### src/rtl/serial_add32_ctrl.sv
// serial_add32_ctrl: 32-bit adder that reuses a single SLICE_W-bit slice adder
// over N = 32/SLICE_W cycles, least significant slice first, behind a
// valid/ready handshake on both the operand and the result side.
module serial_add32_ctrl #(
    parameter int SLICE_W = 8
) (
    input  logic        clk,
    input  logic        rst,
    input  logic        in_valid,
    output logic        in_ready,
    input  logic [31:0] a,
    input  logic [31:0] b,
    input  logic        ci,
    output logic        out_valid,
    input  logic        out_ready,
    output logic [31:0] s,
    output logic        co,
    output logic        ovf,
    output logic        busy
);
    localparam int N     = 32 / SLICE_W;
    localparam int SH    = $clog2(SLICE_W);
    // cnt concatenated with SH zero bits forms the 5-bit slice base index.
    localparam int CNT_W = 5 - SH;

    typedef enum logic [1:0] {
        IDLE = 2'd0,
        RUN  = 2'd1,
        DONE = 2'd2
    } state_t;

    state_t             state_r;
    state_t             state_s;
    logic [31:0]        a_r;
    logic [31:0]        b_r;
    logic [31:0]        s_r;
    logic               carry_r;
    logic               co_r;
    logic               ovf_r;
    logic [CNT_W-1:0]   cnt_r;
    logic               in_ready_r;
    logic               out_valid_r;
    logic               busy_r;

    logic [4:0]         lo_s;
    logic [SLICE_W-1:0] a_sl_s;
    logic [SLICE_W-1:0] b_sl_s;
    logic [SLICE_W:0]   sum_s;
    logic               msb_cin_s;
    logic               last_s;

    // Slice adder: pick slice cnt of the captured operands and add the running carry.
    always_comb begin
        lo_s      = {cnt_r, {SH{1'b0}}};
        a_sl_s    = a_r[lo_s +: SLICE_W];
        b_sl_s    = b_r[lo_s +: SLICE_W];
        sum_s     = {1'b0, a_sl_s} + {1'b0, b_sl_s} + {{SLICE_W{1'b0}}, carry_r};
        // Carry into the top bit of the slice; on the last slice this is the carry into bit 31.
        msb_cin_s = a_sl_s[SLICE_W-1] ^ b_sl_s[SLICE_W-1] ^ sum_s[SLICE_W-1];
        last_s    = (cnt_r == CNT_W'(N - 1));
    end

    // Next-state logic for the IDLE -> RUN -> DONE handshake sequence.
    always_comb begin
        state_s = state_r;
        case (state_r)
            IDLE: begin
                if (in_valid) begin
                    state_s = RUN;
                end else begin
                    state_s = IDLE;
                end
            end
            RUN: begin
                if (last_s) begin
                    state_s = DONE;
                end else begin
                    state_s = RUN;
                end
            end
            DONE: begin
                if (out_ready) begin
                    state_s = IDLE;
                end else begin
                    state_s = DONE;
                end
            end
            default: begin
                state_s = IDLE;
            end
        endcase
    end

    // State register and registered handshake/status flags decoded from the next state.
    always_ff @(posedge clk) begin
        if (rst) begin
            state_r     <= IDLE;
            in_ready_r  <= 1'b1;
            out_valid_r <= 1'b0;
            busy_r      <= 1'b0;
        end else begin
            state_r     <= state_s;
            in_ready_r  <= (state_s == IDLE);
            out_valid_r <= (state_s == DONE);
            busy_r      <= (state_s != IDLE);
        end
    end

    // Datapath: capture operands in IDLE, build the sum one slice per cycle in RUN.
    always_ff @(posedge clk) begin
        if (rst) begin
            a_r     <= 32'd0;
            b_r     <= 32'd0;
            s_r     <= 32'd0;
            carry_r <= 1'b0;
            co_r    <= 1'b0;
            ovf_r   <= 1'b0;
            cnt_r   <= CNT_W'(0);
        end else begin
            case (state_r)
                IDLE: begin
                    if (in_valid) begin
                        a_r     <= a;
                        b_r     <= b;
                        carry_r <= ci;
                        cnt_r   <= CNT_W'(0);
                    end
                end
                RUN: begin
                    s_r[lo_s +: SLICE_W] <= sum_s[SLICE_W-1:0];
                    carry_r              <= sum_s[SLICE_W];
                    cnt_r                <= cnt_r + CNT_W'(1);
                    if (last_s) begin
                        co_r  <= sum_s[SLICE_W];
                        ovf_r <= msb_cin_s ^ sum_s[SLICE_W];
                    end
                end
                DONE: begin
                    // Result held stable until the consumer takes it.
                end
                default: begin
                    // Unreachable encoding; no datapath update.
                end
            endcase
        end
    end

    assign in_ready  = in_ready_r;
    assign out_valid = out_valid_r;
    assign busy      = busy_r;
    assign s         = s_r;
    assign co        = co_r;
    assign ovf       = ovf_r;

endmodule

### config.mk
export PLATFORM = ihp-sg13g2
export DESIGN_NAME = serial_add32_ctrl
export DESIGN_NICKNAME = d
export VERILOG_FILES = /design/src/rtl/serial_add32_ctrl.sv
export SDC_FILE = /design/constraint.sdc
export NUM_CORES = 1
export LEC_CHECK = 0
export BUFFER_PORTS_ARGS = -buffer_cell sg13g2_buf_4
export CORE_MARGIN = 20
export CORE_UTILIZATION = 50
export CTS_BUF_LIST = sg13g2_buf_8
export CTS_CLUSTER_DIAMETER = 30
export DETAILED_ROUTE_END_ITERATION = 6
export PLACE_DENSITY = 0.78
export SLEW_MARGIN = 20
export SYNTH_ARGS = -nofsm -noshare
export SYNTH_HDL_FRONTEND = slang
export SYNTH_SLANG_ARGS = --single-unit
### constraint.sdc
create_clock -name clk -period 1.5 [get_ports clk]
set_input_delay 0.075 -clock clk [delete_from_list [all_inputs] [get_ports clk]]
set_output_delay 0.075 -clock clk [all_outputs]
set_load 0.02 [all_outputs]
**Word level (Yosys, flattened, before mapping)**

Cells that the tools add are included.

- Add/sub/neg operators: 4
- Eq/ne operators: 5
- Shift operators: 4
- Muxes and demuxes: 9
- Bitwise logic cells: 3
- Reductions and logical operators: 7

Operators with widths:

| operator | count |
|---|---|
| $shiftx 32x6->8 | 2 |
| $bwmux 32 | 1 |
| $shift 8x7->32 const A | 1 |
| $shiftx 8x7->32 | 1 |
| $add 8x8->9 | 1 |
| $add 9x1->9 | 1 |
| $neg 5->7 | 1 |
| $eq 2x2->1 const B | 3 |
| $mux 2 | 3 |
| $pmux 2 s3 | 1 |
| $reduce_and 2->1 | 3 |
| $logic_not 2->1 | 2 |
| $pmux 2 s2 | 1 |
| $reduce_bool 2->1 | 2 |
| $xor 1x1->1 | 3 |
| $add 2x1->2 const B | 1 |
| $eq 2x1->1 const B | 1 |
| $mux 1 | 2 |
| $ne 2x2->1 const B | 1 |
| $pmux 1 s2 | 1 |

- Bits in registers: 106
- Output and inout bits: 37

**Longest topological paths before layout**

Gate-level depths: netlist (run 1).

- Depth in word-level cells: 5
- Mapped depth: 11
- Gate-level depth less buffers: 7

**Worst setup path after synthesis (run 1)**

OpenSTA, ideal clock, no wires.

- Kind: reg-to-reg
- From: reg cnt_r[0]
- To: reg s_r[23] (netlist: s[23])
- Arrival: 1.381 ns
- Path slack: -0.017 ns
- Stages on the path, launching flop included: 10
- Path through: dfrbpq_1 > buf_16 > buf_16 > mux4_1 > xor2_1 > nand3_1 > o21ai_1 > buf_2 > xnor2_1 > a21oi_1

- Longest elaborated chain between the ends: 5

Ends and longest elaborated chain:

| element | line | RTL |
|---|---|---|
| start, declared | 40 | `logic [CNT_W-1:0] cnt_r;` |
| start signal, assigned | 132 | `cnt_r <= cnt_r + CNT_W'(1);` |
| $shiftx 32x6->8, on equally long branches | 55, 56 |  |
| $add 8x8->9 | 57 | `sum_s = {1'b0, a_sl_s} + {1'b0, b_sl_s} + {{SLICE_W{1'b0}}, carry_r};` |
| $add 9x1->9 | 57 |  |
| $shiftx 8x7->32 | 130 | `s_r[lo_s +: SLICE_W] <= sum_s[SLICE_W-1:0];` |
| $bwmux 32 * | 130 |  |
| end signal, assigned by index | 130 |  |
| end, declared | 36 | `logic [31:0] s_r;` |

Mark *: on every way between the ends. The rest lies on a longest branch, timed or not.
A chain may end at the register's enable or synchronous reset.

**Worst setup path after layout (run 1)**

Ends and elaborated chain as after synthesis.

==> results.ini, run 1 <==
[timing]
min_period_over_period_pct = 105
hold_viol = 0
tns_ps = -835
max_clock_freq_mhz = 635
setup_violations = 20
finalClockSkew_ps = 4.52
drv_fanout = 1
worst_slack_ps = -75.4
max_slew_margin_pct = 90.8
drv_slew = 0
min_period_ps = 1580
worst_hold_slack_ps = 13.5
rsz0062_at_grt = true
worst_pin_slew_ps = 232

[final_layout]
regArea_um2 = 5150
post-route-util_pct = 69.6
drive_gt1_share_pct = 17.8
n_fill_cell = 862
antenna_cells = 0
nets = 894
multi_input_area_um2 = 3860
postLayoutCellArea_um2 = 12600
area_growth_pct = 34.0

[critical_path]
crit_fanout = 8
path_class = reg2reg
crit_required_ps = 1600
endpoint_kind = flip-flop
cp-start-kind = flip-flop
cp.arrival_ps = 1680
rr_worst_depth = 9

[synth]
synth_area_leaders = dfrbpq_1 (55%), nand2_1 (13%), a21oi_1 (8.7%), mux4_1 (6.5%), o21ai_1 (2.7%)
synth.top_cell.area_share_pct = 54.7
ys_warn_count = 1
yosysTopAreaCell = dfrbpq_1
ys_ff_latch = 105
ys_types = 27
synth_cells = 546
avgSynthCellArea_um2 = 17.2
syn_area_um2 = 9400
ys_seq_area_share_pct = 54.7

[global_routing]
grt_pass1_vias = 4604
grt_max_degree = 17
grt_usage_pct = 8.66
grt.overflow.total = 0
grt_first_pass_wirelength_um = 31000
antenna_found_initial = 0

[placed_design]
gp_congestion = 0.535
dpl_cell_area_um2 = 12000
dp_hpwl_um = 16000
io_buffers = 105

[die]
initial_core_util_pct = 51.9
dieWidth_um = 177
dieArea_um2 = 31400
core_um2 = 18100
io_pins = 106
n_tap_cell = 0
die_h_um = 177
placementRows = 35

[routing]
metal3_length_um = 8380
viasPerCell = 5.44
wl_per_cell_um = 23.7
detail-route-antenna-nets = 0
metal2Wirelength_um = 10600
drt_iter0_markers = 195
wl_metal4_um = 719
num_vias = 4517
drt-total-wl_um = 19700
first_pass_iters = 4
route.detailed.drc = 0

[clocking]
cts_tree = built
clk_latency_ps = 230
clk_pin_slew_ps = 30
htreeDepth = 4
clock_path_buffers = 2
numClockSinks = 105
numCtsBuffers = 17
root_buffer = buf_8

[power]
powerDensity_nw_per_um2 = 488
ir_worst_vdd_uv = 15800
p_leak_nw = 426

[outcome]
run_status = complete, but fails checks
violations = fanout limit, setup timing

[worst_hold_path]
hold_path_depth = 3
min_path_type = in2reg

[job]
drv_cap = 0

-- cells in the final DEF (no fill, tap or decap) --
cell / netlist / layout
a21o_1: 2 / 2
a21oi_1: 90 / 89
a21oi_2: 0 / 1
a221oi_1: 1 / 1
a22oi_1: 2 / 2
and2_1: 3 / 3
and3_1: 7 / 7
buf_1: 34 / 66
buf_2: 3 / 13
buf_4: 0 / 105
buf_8: 1 / 25
dfrbpq_1: 105 / 103
dfrbpq_2: 0 / 2
dlygate4sd3_1: 0 / 4
inv_1: 3 / 10
mux2_1: 2 / 1
mux2_2: 0 / 1
mux4_1: 16 / 16
nand2_1: 167 / 167
nand2b_1: 3 / 3
nand3_1: 12 / 12
nand4_1: 1 / 1
nor2_1: 29 / 28
nor2_2: 0 / 1
nor2b_1: 3 / 3
nor3_1: 12 / 12
o21ai_1: 28 / 28
or2_1: 5 / 5
or3_1: 1 / 1
tiehi: 1 / 105
xnor2_1: 8 / 8
xor2_1: 5 / 5
-- path summary, 6_finish.rpt --
path	endpoint	start	slack, ps
worst max register to register	s[23]$_SDFFE_PP0P_	cnt_r[0]$_SDFFE_PP0P_	-80
worst min register to register	s[19]$_SDFFE_PP0P_	s[19]$_SDFFE_PP0P_	290
worst max-delay path	s[23]$_SDFFE_PP0P_	cnt_r[0]$_SDFFE_PP0P_	-80
worst min-delay path	b_r[4]$_SDFFE_PP0P_	b[4]	10
-- power by group --
part | internal, mW | switching (mW)
sequential | 3.94 | 0.0512
combinational | 0.320 | 0.320
clock | 0.841 | 0.678
total | 5.10 | 1.05
-- synthesized netlist by cell type --
cell,number
nor2_1,29
o21ai_1,28
mux4_1,16
or3_1,1
and2_1,3
nand2b_1,3
dfrbpq_1,105
nand4_1,1
a21o_1,2
or2_1,5
buf_1,34
inv_1,3
nor3_1,12
a221oi_1,1
a21oi_1,90
buf_8,1
nand2_1,167
a22oi_1,2
buf_2,3
nand3_1,12
and3_1,7
mux2_1,2
xnor2_1,8
nor2b_1,3
xor2_1,5
buf_16,2
tiehi,1
-- per-layer routing --
layer   share of wire [%]  vias to the layer above  GRT usage (%)
Metal5                  0                        -              0
Metal4                3.6                        0          0.219
Metal3                 43                      112           13.0
Metal2                 54                     2005           22.6
Metal1                  -                     2400              -
-- flip-flops by register name (all words and copies together) (netlist names) --
name / count
a_r: 32
b_r: 32
busy: 1
carry_r: 1
cnt_r: 2
co: 1
in_ready: 1
ovf: 1
s: 32
state_r: 2
-- repair_timing --
item                                   CTS  global route
setup endpoints to repair               14            34
setup buffers                            7             5
hold buffers                             1             3
pin swaps                                8             9
endpoints found under the hold margin    2             3
resized for setup                        4             0
gates cloned                             0             0
-- worst max-delay path, cell delays in order, from the launching register on --
cell and delay, ps:
dfrbpq_2 220, buf_8 110, mux4_1 230, a21oi_2 80, or3_1 180, a21o_1 130, o21ai_1 110, buf_2 130
xnor2_1 160, a21oi_1 110
-- through the flow --
| stage | worst slack, ps | std cells | power, mW |
|---|---|---|---|
| finish | -75.4 | 830 | 6.15 |
| global route | -173 | 830 | 6.33 |
| CTS | -44.7 | 822 | 6.15 |
| detailed placement | -78.8 | 790 | 4.63 |
| global placement | -18.5 | 790 | 4.61 |
| floorplan | 11.6 | 650 | 4.36 |
-- kinds of logic after synthesis --
kind of cell           share of synthesized area (%)
AO/OA/AOI/OAI                                   12.0
multiplexers                                    6.87
other                                         0.0772
buffers and inverters                           4.30
AND/OR/NAND/NOR                                 20.0
flip-flops                                      54.7
XOR/XNOR                                        2.01
-- final cells by class --
type | count | area share, %
timing repair buffer | 196 | 18.9
inverter | 3 | 0.130
clock buffer | 17 | 3.18
tie | 105 | 6.05
multi-input combinational | 397 | 30.6
sequential | 105 | 40.9
clock inverter | 7 | 0.302
Power figures use the tool's default switching activity.
==> run 2, diff against run 1 <==
- CELL_PAD_IN_SITES_DETAIL_PLACEMENT: default -> 0
- CELL_PAD_IN_SITES_GLOBAL_PLACEMENT: default -> 1
- CORE_UTILIZATION: 50 -> 41
- PLACE_DENSITY: 0.78 -> default
- PLACE_DENSITY_LB_ADDON: default -> 0.1
==> run 2 against run 1 <==
Sequential power hardly changed. Final area is 3.4% higher. Non-clock buffer count is 27 higher. Critical path depth stayed put. Clock skew is 1.1 ps higher. Clock-buffer cell count stayed put. The run still ends with fanout limit, setup timing unresolved. Highest routed layer is now Metal5. Die area is 17% higher. Flip-flop and latch count stayed put. Register-to-register slack hardly changed.
==> results.ini, run 2 (synthesis gave the netlist of run 1 again) <==
[timing]
hold_viol = 0
max_slew_margin_pct = 89.2
worst_slack_ps = -68.6
finalClockSkew_ps = 5.62
max_clock_freq_mhz = 638
rsz0062_at_grt = true
drv_fanout = 1
setup_violations = 18
drv_slew = 0
min_period_ps = 1570
worst_pin_slew_ps = 271
min_period_over_period_pct = 105

[die]
placementRows = 39
dieWidth_um = 191
die_h_um = 191
core_um2 = 22300
dieArea_um2 = 36600
n_tap_cell = 0
initial_core_util_pct = 42.2
io_pins = 106

[critical_path]
rr_worst_depth = 9
cp.arrival_ps = 1680
slowest_delay_ps = 240
path_cells = buf_8 -> mux4_1 -> a21oi_2 -> or3_1 -> a21o_1 -> o21ai_1 -> buf_8 -> xnor2_1 -> a21oi_1
cp-start-kind = flip-flop
crit_family = compound AO/OA/AOI/OAI gates
cp_slowest_cell = mux4_1
cp_num_buf_inv = 2
crit_fanout = 6
crit_required_ps = 1610
rrSetupSlack_ps = -70
worst_r2r_endpoint = s[7]$_SDFFE_PP0P_
crit_top_cell = buf_8
path_class = reg2reg
timing.rr.start = cnt_r[0]$_SDFFE_PP0P_
endpoint_kind = flip-flop

[outcome]
violations = fanout limit, setup timing
run_status = complete, but fails checks

[final_layout]
nets = 921
final_common_cell = nand2_1
drive_gt1_share_pct = 20.2
final_cell_mix = nand2_1 (160), buf_4 (107), tiehi (105), dfrbpq_1 (103), a21oi_1 (83)
post-route-util_pct = 58.4
stdcell_count = 857
n_fill_cell = 1237
area_growth_pct = 38.6
antenna_cells = 0

[global_routing]
grt_first_pass_wirelength_um = 30100
grt_max_degree = 17
grt.overflow.total = 0
grt_pass1_vias = 4557
grt_usage_pct = 7.25
antenna_found_initial = 0

[power]
p_leak_nw = 650
p_total_mw = 6.18
powerDensity_nw_per_um2 = 474
ir_worst_vdd_uv = 9970

[routing]
metal3_length_um = 8140
metal2Wirelength_um = 11100
detail-route-antenna-nets = 0
drt-total-wl_um = 19500
viasPerCell = 5.13
wl_metal4_um = 193
num_vias = 4395
wl_per_cell_um = 22.7
first_pass_iters = 4
drt_iter0_markers = 153
route.detailed.drc = 0

[clocking]
cts_tree = built
clock_path_buffers = 2
clk_latency_ps = 230
htreeDepth = 4
numCtsBuffers = 17
clk_pin_slew_ps = 30
numClockSinks = 105
root_buffer = buf_8

[placed_design]
gp_congestion = 0.528
io_buffers = 105
pre_cts_slack_ps = -111
dp_cells = 801
dp_hpwl_um = 15800

[worst_hold_path]
hold_path_depth = 3
hold_end = a_r[5]$_SDFFE_PP0P_
min_path_type = in2reg
min_from = a[5]

[job]
drv_cap = 0

-- run 2: changes by cell type in the layout (fill, tap and decap cells not counted), moves of 2 or more --
| cell | delta |
|---|---|
| buf_8 | -2 |
| nand2_1 | -7 |
| dlygate4sd3_1 | +14 |
| nor3_1 | -8 |
| nand2_2 | +7 |
| buf_2 | +3 |
| a21oi_2 | +6 |
| buf_1 | +10 |
| a21oi_1 | -6 |
| buf_4 | +2 |
| nor3_2 | +8 |
-- run 2: worst max path at each step --
| stage | start | end | depth (start not counted) |
|---|---|---|---|
| 2_1_floorplan | cnt_r[0]$_SDFFE_PP0P_ | ovf$_SDFFE_PP0P_ | 9 |
| 6_report | cnt_r[0]$_SDFFE_PP0P_ | s[7]$_SDFFE_PP0P_ | 9 |
| 3_3_place_gp | cnt_r[0]$_SDFFE_PP0P_ | s[23]$_SDFFE_PP0P_ | 9 |
| 3_5_place_dp | cnt_r[0]$_SDFFE_PP0P_ | s[6]$_SDFFE_PP0P_ | 9 |
| 4_1_cts | cnt_r[0]$_SDFFE_PP0P_ | s[7]$_SDFFE_PP0P_ | 9 |
| 5_1_grt | cnt_r[0]$_SDFFE_PP0P_ | s[21]$_SDFFE_PP0P_ | 10 |
-- run 2: cell type report --
class                           instances  area [um2]  share of cell area [%]
Tie cell                              105         762                    5.85
Inverter                                3        16.3                   0.125
Clock buffer                           17         401                    3.08
Clock inverter                          7        38.1                   0.292
Multi-Input combinational cell        397        3980                    30.5
Timing Repair Buffer                  223        2690                    20.6
Sequential cell                       105        5150                    39.5
-- run 2: layer usage --
layer / global-route usage (%) / vias to the layer above / part of all wire (%)
Metal4: 0 / 2 / 0.99
Metal3: 11.0 / 33 / 42
Metal2: 18.9 / 1905 / 57
Metal1: - / 2455 / -
Metal5: 0 / - / 0.18
-- run 2: power by group --
part           switching, mW  internal, mW
registers             0.0461          3.94
clock network          0.682         0.841
logic                  0.328         0.346
-- run 2: what timing repair did --
item	4_1_cts	5_1_grt
hold buffers	11	7
resized for setup	11	18
hold endpoints to repair	11	7
setup buffers	11	6
setup endpoints to repair	25	31
pin swaps	28	16
-- run 2: worst register-to-register path: stages (launching register included) --
cell	delay, ps
dfrbpq_2	220
buf_8	110
mux4_1	240
a21oi_2	70
or3_1	170
a21o_1	140
o21ai_1	140
buf_8	110
xnor2_1	150
a21oi_1	100
-- run 2: metrics by stage --
step | cell area [um2] | hold WS [ps] | TNS (ps)
after detailed placement | 12000 | 251 | -1580
after global routing | 13000 | 1.54 | -2870
after global placement | 12000 | 246 | -780
after floorplan | 10200 | 181 | 0
final | 13000 | 14.8 | -756
after CTS | 12800 | 0.442 | -664
